`src/rtl/alarm_controller.sv`:
```
// Anti-theft sequencing FSM with a one-second timebase and a down-counting phase timer.
// Optional build macro SIREN_PULSE_EN: siren pulses 1 s on / 1 s off while in ON.
module alarm_controller #(
    parameter int unsigned CLK_HZ = 100
) (
    input  logic       clock,
    input  logic       reset,
    input  logic       ignition,
    input  logic       door_driver,
    input  logic       door_pass,
    input  logic       reprogram,
    input  logic [3:0] value,
    output logic [1:0] interval,
    output logic [1:0] fsm_state,
    output logic       status,
    output logic       siren
);

    // state   | meaning
    // SET     | armed, status blinks, watching doors
    // OFF     | disarmed; re-arms after a driver door cycle and T_ARM_DELAY
    // TRIGGER | door opened while armed, waiting for ignition or entry delay
    // ON      | siren active for T_ALARM_ON after doors close
    typedef enum logic [1:0] {
        ST_SET     = 2'd0,
        ST_OFF     = 2'd1,
        ST_TRIGGER = 2'd2,
        ST_ON      = 2'd3
    } state_t;

    localparam int unsigned PW = (CLK_HZ > 1) ? $clog2(CLK_HZ) : 1;

    state_t        state;
    state_t        state_nxt;
    logic [PW-1:0] presc;
    logic [3:0]    secs;
    logic          timer_active;
    logic          load_pending;
    logic          door_seen;

    logic [1:0]    interval_nxt;
    logic          door_seen_nxt;
    logic          status_nxt;
    logic          siren_nxt;
    logic          start_timer;
    logic          abort_timer;
    logic          hold_reload;
    logic          do_load;
    logic          tick;
    logic          expire;
    logic          any_door;
    logic [3:0]    load_val;

    assign any_door  = door_driver | door_pass;
    assign tick      = (presc == PW'(CLK_HZ - 1));
    assign expire    = timer_active & tick & (secs == 4'd1);
    assign load_val  = (value == 4'd0) ? 4'd1 : value;
    assign do_load   = ~abort_timer & ~start_timer & (load_pending | hold_reload);
    assign fsm_state = state;

    always_ff @(posedge clock or negedge reset) begin
        if (!reset) begin
            state <= ST_SET;
        end else begin
            state <= state_nxt;
        end
    end

    always_comb begin
        state_nxt     = state;
        interval_nxt  = interval;
        door_seen_nxt = door_seen;
        start_timer   = 1'b0;
        abort_timer   = 1'b0;
        hold_reload   = 1'b0;
        if (reprogram) begin
            state_nxt     = ST_SET;
            abort_timer   = 1'b1;
            door_seen_nxt = 1'b0;
        end else begin
            case (state)
                ST_SET: begin
                    if (door_driver) begin
                        state_nxt    = ST_TRIGGER;
                        interval_nxt = 2'b01;
                        start_timer  = 1'b1;
                    end else if (door_pass) begin
                        state_nxt    = ST_TRIGGER;
                        interval_nxt = 2'b10;
                        start_timer  = 1'b1;
                    end
                end
                ST_TRIGGER: begin
                    if (ignition) begin
                        state_nxt   = ST_OFF;
                        abort_timer = 1'b1;
                    end else if (expire) begin
                        state_nxt    = ST_ON;
                        interval_nxt = 2'b11;
                        start_timer  = 1'b1;
                    end
                end
                ST_ON: begin
                    if (ignition) begin
                        state_nxt   = ST_OFF;
                        abort_timer = 1'b1;
                    end else if (any_door) begin
                        hold_reload = 1'b1;
                    end else if (expire) begin
                        state_nxt = ST_SET;
                    end
                end
                ST_OFF: begin
                    if (ignition) begin
                        door_seen_nxt = 1'b0;
                        abort_timer   = 1'b1;
                    end else begin
                        if (door_driver) begin
                            door_seen_nxt = 1'b1;
                        end
                        // an open door cancels a running arm delay; it restarts in full on close
                        if (any_door) begin
                            abort_timer = 1'b1;
                        end else if (expire) begin
                            state_nxt     = ST_SET;
                            door_seen_nxt = 1'b0;
                        end else if (door_seen && !timer_active && !load_pending) begin
                            interval_nxt = 2'b00;
                            start_timer  = 1'b1;
                        end
                    end
                end
                default: begin
                    state_nxt = ST_SET;
                end
            endcase
        end
    end

    // value follows interval combinationally, so the count is captured one edge after interval changes
    always_ff @(posedge clock or negedge reset) begin
        if (!reset) begin
            presc        <= '0;
            secs         <= 4'd0;
            timer_active <= 1'b0;
            load_pending <= 1'b0;
            door_seen    <= 1'b0;
        end else begin
            door_seen <= door_seen_nxt;
            if (do_load || tick) begin
                presc <= '0;
            end else begin
                presc <= presc + PW'(1);
            end
            if (abort_timer) begin
                timer_active <= 1'b0;
                load_pending <= 1'b0;
                secs         <= 4'd0;
            end else if (start_timer) begin
                timer_active <= 1'b0;
                load_pending <= 1'b1;
            end else if (do_load) begin
                secs         <= load_val;
                timer_active <= 1'b1;
                load_pending <= 1'b0;
            end else if (expire) begin
                timer_active <= 1'b0;
                secs         <= 4'd0;
            end else if (timer_active && tick) begin
                secs <= secs - 4'd1;
            end
        end
    end

    always_comb begin
        status_nxt = 1'b0;
        siren_nxt  = 1'b0;
        case (state_nxt)
            ST_SET: begin
                status_nxt = (state == ST_SET && !reprogram) ? (status ^ tick) : 1'b0;
            end
            ST_TRIGGER: begin
                status_nxt = 1'b1;
            end
            ST_ON: begin
                status_nxt = 1'b1;
`ifdef SIREN_PULSE_EN
                siren_nxt  = (state == ST_ON) ? (siren ^ tick) : 1'b1;
`else
                siren_nxt  = 1'b1;
`endif
            end
            default: begin
                status_nxt = 1'b0;
                siren_nxt  = 1'b0;
            end
        endcase
    end

    always_ff @(posedge clock or negedge reset) begin
        if (!reset) begin
            interval <= 2'b00;
            status   <= 1'b0;
            siren    <= 1'b0;
        end else begin
            interval <= interval_nxt;
            status   <= status_nxt;
            siren    <= siren_nxt;
        end
    end

endmodule
```
`config.mk`:
```
export PLATFORM = ihp-sg13g2
export DESIGN_NAME = alarm_controller
export DESIGN_NICKNAME = d
export VERILOG_FILES = /design/src/rtl/alarm_controller.sv
export SDC_FILE = /design/constraint.sdc
export NUM_CORES = 1
export LEC_CHECK = 0
export BUFFER_PORTS_ARGS = -buffer_cell sg13g2_buf_2
export CORE_AREA = 24 24 87 90
export CTS_CLUSTER_DIAMETER = 40
export DETAILED_ROUTE_END_ITERATION = 8
export DIE_AREA = 0 0 111 114
export GPL_TIMING_DRIVEN = 1
export PLACE_DENSITY = 0.82
export SYNTH_ARGS = -nofsm -noshare
export SYNTH_HDL_FRONTEND = slang
export SYNTH_SLANG_ARGS = --single-unit
```
`constraint.sdc`:
```
create_clock -name clock -period 3.22 [get_ports clock]
set_input_delay 0.161 -clock clock [delete_from_list [all_inputs] [get_ports clock]]
set_output_delay 0.161 -clock clock [all_outputs]
set_load 0.005 [all_outputs]
```
==> impl_metrics.json, run 1 <==
{
  "status": "completed",
  "fillers": 195,
  "rsz0062_at_grt": "false",
  "grt_pass1_vias": 958,
  "setup_ws_ps": 1480,
  "nets": 163,
  "setup_violations": 0,
  "cts_resized": 0,
  "synth_area_per_cell_um2": 16.1,
  "drt-initial-drc-count": 64,
  "cp_slowest_stage_delay_ps": 350,
  "critPathArrivalTime_ps": 1810,
  "clk_latency_ps": 180,
  "drv_fanout": 0,
  "rows": 16,
  "critPathKind": "reg2reg",
  "clk_pin_slew_ps": 60,
  "hp-class": "in2reg",
  "cts_inserted_buffers": 5,
  "max_freq_mhz": 574,
  "post_drt_wl_per_cell_um": 23.4,
  "portBuffers": 15,
  "cts_setup_buffers": 0,
  "dp_hpwl_mm": 2.85,
  "cp_data_required_time_ps": 3290,
  "core_area_mm2": 0.00380,
  "root_buffer": "buf_2",
  "period_minus_slack_ps": 1740,
  "fp.dieH_um": 114,
  "cts_sinks": 20,
  "endpoint_kind": "flip-flop",
  "p_leak_nw": 109,
  "antenna_found_initial": 0,
  "synth_seq_cells": 20,
  "fin_util": 0.594,
  "via_per_inst": 6.58,
  "final.setup.tns_ps": 0,
  "yosysUniqueCellTypes": 31,
  "cp-start-kind": "flip-flop",
  "cts_tree": "built",
  "start_util": 0.551,
  "cp_max_fo": 7,
  "die_x_um": 111,
  "drcViolationCount": 0,
  "layout-drive-gt1-share": 0.212,
  "dp_slack_ps": 1520,
  "ioPinCount": 16,
  "multi_input_area_mm2": 0.00101,
  "slew_viol_final": 0,
  "slew_headroom": 0.847,
  "total_power_uw": 711,
  "dr_total_vias": 993,
  "grt_start_max_net_pins": 9,
  "taps": 0,
  "crit_chain": "buf_1, inv_2, nor4_1, or2_1, nand4_1, and2_1, a21oi_1, o21ai_1",
  "htreeDepth": 2,
  "fin_skew_ps": 6.85,
  "firstDrtPassIters": 4,
  "yosysSeqAreaShare": 0.468,
  "area_delta_synth_final_pct": 7.89,
  "n_antenna_cell": 0,
  "grt.total_usage": 0.0425,
  "overflow": 0,
  "mappedNetlistNets": 140,
  "gp_congestion": 0.483,
  "holdBufCountCts": 0,
  "grt_first_pass_wirelength_mm": 5.90,
  "tightest_slew_ps": 383,
  "fin_crit_sh": 0.541,
  "slowest_stage": "nand4_1",
  "netlist_area_mm2": 0.00209,
  "yosys_warnings": 1,
  "ant_nets": 0,
  "maxCapViolations": 0,
  "power.density_mw_per_mm2": 315,
  "wirelength_metal2_mm": 1.84,
  "wl_metal3_mm": 1.50,
  "routed-wl-metal4_um": 185,
  "final-hold-violation-count": 0,
  "cts.path.max_buffers": 2,
  "dieArea_mm2": 0.0127,
  "drt-total-wl_mm": 3.53,
  "seqCellArea_um2": 980,
  "synthCells": 130,
  "ir_drop_v": 0.00408
}
## logic make-up (layout without fill, tap and decap cells)
logic type             Yosys count  in the layout  share of synthesized area
AND/OR/NAND/NOR                 65             65                      0.297
XOR/XNOR                         7              7                     0.0485
flip-flops                      20             20                      0.468
multiplexers                     5              5                     0.0451
buffers and inverters           14             35                     0.0503
AO/OA/AOI/OAI                   19             19                     0.0910
## worst paths after layout
path,start,end,slack (ps),depth (start not counted)
worst max-delay path,fsm_state[1],secs[1],1480,8
worst min-delay path,reprogram,fsm_state[1],160,2
worst max register to register,fsm_state[1],secs[1],1480,8
worst min register to register,secs[3],secs[3],330,2
max in group asynchronous,reset,presc[5],2720,2
min in group asynchronous,reset,interval[1],190,1
## area by class of cell
| type | instances | area share |
|---|---|---|
| Inverter | 12 | 0.0297 |
| Multi-Input combinational cell | 96 | 0.447 |
| Clock buffer | 5 | 0.0201 |
| Timing Repair Buffer | 18 | 0.0699 |
| Sequential cell | 20 | 0.434 |
## cells in the mapped netlist
master	instances	share of area
xor2_1	3	0.021
nand2_2	1	0.0052
nor2_2	1	0.0052
nor4_1	2	0.010
inv_2	1	0.0035
inv_1	11	0.029
nand2b_2	3	0.021
mux2_2	2	0.019
a21oi_1	10	0.043
mux2_1	3	0.026
and2_1	4	0.017
nor2b_1	4	0.017
nor3_1	7	0.030
nand3_1	6	0.026
nor4_2	2	0.021
o21ai_1	5	0.022
nand2_1	10	0.035
and3_1	1	0.0061
or2_1	4	0.017
nor3_2	1	0.0078
buf_8	1	0.011
a21oi_2	1	0.0069
nor2_1	13	0.045
nand4_1	2	0.010
dfrbpq_1	20	0.47
a22oi_1	1	0.0052
buf_4	1	0.0069
or4_1	2	0.014
a221oi_1	2	0.014
xnor2_1	4	0.028
nand2b_1	2	0.0087
## where the power goes
part,switching [mW],internal (mW)
registers,0.0395,0.429
logic,0.0764,0.0854
clock network,0.0497,0.0309
total,0.166,0.546
## through the flow
stage               hold WS [ps]  instance area [um^2]  instances
floorplan                    214                  2090        130
global placement             319                  2210        146
detailed placement           318                  2210        146
CTS                          152                  2260        151
global route                 140                  2260        151
finish                       156                  2260        151
## sequential cells by signal (all words and copies together), names as in the netlist
register      count
timer_active      1
fsm_state         2
presc             7
siren             1
door_seen         1
status            1
secs              4
load_pending      1
interval          2
## placed cells by master (no fill, tap or decap)
cell type / Yosys / layout
a221oi_1: 2 / 2
mux2_1: 3 / 3
a22oi_1: 1 / 1
or4_1: 2 / 2
buf_1: 0 / 3
nor4_1: 2 / 2
nor2b_1: 4 / 4
nand2b_2: 3 / 3
mux2_2: 2 / 2
and2_1: 4 / 4
nor3_1: 7 / 7
nor2_2: 1 / 1
and3_1: 1 / 1
xnor2_1: 4 / 4
nand2_2: 1 / 1
nor2_1: 13 / 13
nor4_2: 2 / 2
nand2_1: 10 / 10
a21oi_1: 10 / 10
nand3_1: 6 / 6
or2_1: 4 / 4
nand2b_1: 2 / 2
a21oi_2: 1 / 1
nor3_2: 1 / 1
xor2_1: 3 / 3
dfrbpq_1: 20 / 20
inv_1: 11 / 11
o21ai_1: 5 / 5
buf_2: 0 / 20
inv_2: 1 / 1
nand4_1: 2 / 2
## metal layers
layer   track usage  vias to the layer above  share of wire
Metal5            0                        -        0.00028
Metal4            0                        2          0.052
Metal3       0.0622                       47           0.42
Metal2        0.115                      445           0.52
Metal1            -                      499              -
## critical path, delay by kind of cell, from the launching register on
kind,cells,cell delay (ps)
and+or+nand+nor,4,940
buffers and inverters,2,250
DFF,1,280
AOI/OAI and AO/OA,2,170
No activity file was read; power rests on OpenSTA's default activity.
==> run 2: changes to the inputs <==
--- a/config.mk
+++ b/config.mk
@@ -5,13 +5,14 @@
 export SDC_FILE = /design/constraint.sdc
 export NUM_CORES = 1
 export LEC_CHECK = 0
+export ABC_AREA = 1
 export BUFFER_PORTS_ARGS = -buffer_cell sg13g2_buf_2
 export CORE_AREA = 24 24 87 90
 export CTS_CLUSTER_DIAMETER = 40
 export DETAILED_ROUTE_END_ITERATION = 8
 export DIE_AREA = 0 0 111 114
 export GPL_TIMING_DRIVEN = 1
-export PLACE_DENSITY = 0.82
+export PLACE_DENSITY = 0.8
 export SYNTH_ARGS = -nofsm -noshare
 export SYNTH_HDL_FRONTEND = slang
 export SYNTH_SLANG_ARGS = --single-unit
==> constraint.sdc (replaced) <==
create_clock -name clock -period 1.8 [get_ports clock]
set_input_delay 0.09 -clock clock [delete_from_list [all_inputs] [get_ports clock]]
set_output_delay 0.09 -clock clock [all_outputs]
set_load 0.005 [all_outputs]
==> run 2 against run 1 <==
- worst hold slack worse by 78 ps
- fmax up 25%
- register-to-register slack worse by 1100 ps
- critical path depth rose by 1
==> impl_metrics.json, run 2 <==
{
  "yosys_warnings": 1,
  "whs_path_depth": 2,
  "final_common_cell": "nand2_1",
  "maxCapViolations": 0,
  "cts.path.max_buffers": 2,
  "netlist_area_mm2": 0.00202,
  "clk_latency_ps": 200,
  "total_power_mw": 1.32,
  "fin_crit_sh": 0.773,
  "critPathArrivalTime_ps": 1480,
  "setup_violations": 0,
  "ioPinCount": 16,
  "drcViolationCount": 0,
  "p_leak_nw": 107,
  "gp_congestion": 0.475,
  "synth_area_per_cell_um2": 14.2,
  "slew_headroom": 0.904,
  "final-hold-violation-count": 0,
  "overflow": 0,
  "cts_tree": "built",
  "taps": 0,
  "die_x_um": 111,
  "routed-wl-metal4_um": 82,
  "yosysSeqAreaShare": 0.484,
  "r2r.worst_path.cells": 9,
  "period_minus_slack_ps": 1390,
  "synthCells": 143,
  "yosysMostFrequentCell": "nand2_1",
  "dieArea_mm2": 0.0127,
  "layout-drive-gt1-share": 0.229,
  "endpoint_kind": "flip-flop",
  "synth_top_area_frac": 0.484,
  "fillers": 219,
  "grt_start_max_net_pins": 9,
  "drt-initial-drc-count": 78,
  "slew_viol_final": 0,
  "antenna_found_initial": 0,
  "max_freq_mhz": 719,
  "nets": 178,
  "holdBufCountCts": 0,
  "cts_inserted_buffers": 5,
  "synth_commonest_cells": "nand2_1, dfrbpq_1, nor2_1",
  "final.setup.tns_ps": 0,
  "drt-total-wl_mm": 3.40,
  "netlist_top_cells_area": "dfrbpq_1, nand2_1, nor2_1",
  "synth_seq_cells": 20,
  "core_area_mm2": 0.00380,
  "cp_max_fo": 8,
  "wl_metal3_mm": 1.41,
  "grt_first_pass_wirelength_mm": 5.84,
  "cts_resized": 0,
  "yosysUniqueCellTypes": 24,
  "hp-class": "in2reg",
  "tightest_slew_ps": 240,
  "cp-start-kind": "flip-flop",
  "fp.dieH_um": 114,
  "clk_pin_slew_ps": 60,
  "htreeDepth": 2,
  "area_delta_synth_final_pct": 10.0,
  "final_area_mm2": 0.00223,
  "largestRegisters": "presc (7), secs (4)",
  "portBuffers": 15,
  "critPathKind": "reg2reg",
  "drv_fanout": 0,
  "ir_drop_v": 0.00361,
  "cts_setup_buffers": 0,
  "start_util": 0.532,
  "rows": 16,
  "largest_reg_flops": 7,
  "synth.largest_area_cell": "dfrbpq_1",
  "postPlaceCellArea_mm2": 0.00218,
  "registers.top_by_ff_count": "presc",
  "cp_data_required_time_ps": 1890,
  "dp_hpwl_mm": 2.72,
  "fin_skew_ps": 10.7,
  "firstDrtPassIters": 4,
  "root_buffer": "buf_2",
  "dr_total_vias": 965,
  "mappedNetlistNets": 153,
  "ant_nets": 0,
  "power.density_mw_per_mm2": 594,
  "status": "completed",
  "final_cell_mix": "nand2_1, nor2_1, buf_2, dfrbpq_1, inv_1",
  "grt_pass1_vias": 963,
  "synth-main-ff-cell": "dfrbpq_1",
  "cts_sinks": 20,
  "rsz0062_at_grt": "false",
  "post_drt_wl_per_cell_um": 20.5,
  "grt.total_usage": 0.0432,
  "via_per_inst": 5.81,
  "wirelength_metal2_mm": 1.91,
  "n_antenna_cell": 0
}
run 2: path summary, 6_finish.rpt:
kind | endpoint | slack [ps] | from
min in group asynchronous | interval[0] | 100 | reset
max | secs[2] | 410 | secs[0]
max reg2reg | secs[2] | 410 | secs[0]
max in group asynchronous | presc[2] | 1390 | reset
min reg2reg | presc[0] | 290 | presc[0]
min | door_seen | 80 | reprogram
run 2: final cells by class:
cell class              instances  area [um^2]  share of cell area
clock buffers                   5         45.4              0.0204
inverters                      21          138              0.0619
multi-input cells             102          907               0.407
flip-flops and latches         20          980               0.440
repair buffers                 18          158              0.0708
run 2: worst max-delay path, cell delays in order, from the launching register on:
cell and delay [ps]:
dfrbpq_1 260, inv_1 50, nor4_1 180, nand4_1 250, nand3_1 110, nor2_2 50, buf_1 140, o21ai_1 110
nand2_1 80, nand2_1 40
run 2: cells by family (layout without fill, tap and decap cells):
logic type / count (synthesis) / after routing / synth area share
compound gates: 20 / 20 / 0.0923
xor+xnor: 4 / 4 / 0.0287
buf+inv: 21 / 44 / 0.0681
flops: 20 / 20 / 0.484
simple gates: 78 / 78 / 0.327
run 2: per-stage QoR:
stage	hold WS, ps	util	worst slack [ps]	cells
after detailed placement	276	0.574	461	161
after global routing	58.7	0.586	260	166
final	77.6	0.586	409	166
after CTS	72.7	0.586	429	166
after floorplan	149	-	717	143
after global placement	275	0.574	503	161
run 2: layer usage:
metal | vias up | share of wire | track usage
Metal5 | - | 0 | 0
Metal1 | 518 | - | -
Metal4 | 0 | 0.024 | 0
Metal2 | 425 | 0.56 | 0.120
Metal3 | 22 | 0.41 | 0.0614
run 2: where the power goes:
part / internal (mW) / total (mW) / switching [mW]
logic: 0.138 / 0.303 / 0.166
clock network: 0.0552 / 0.146 / 0.0911
registers: 0.799 / 0.874 / 0.0756
total: 0.991 / 1.32 / 0.332
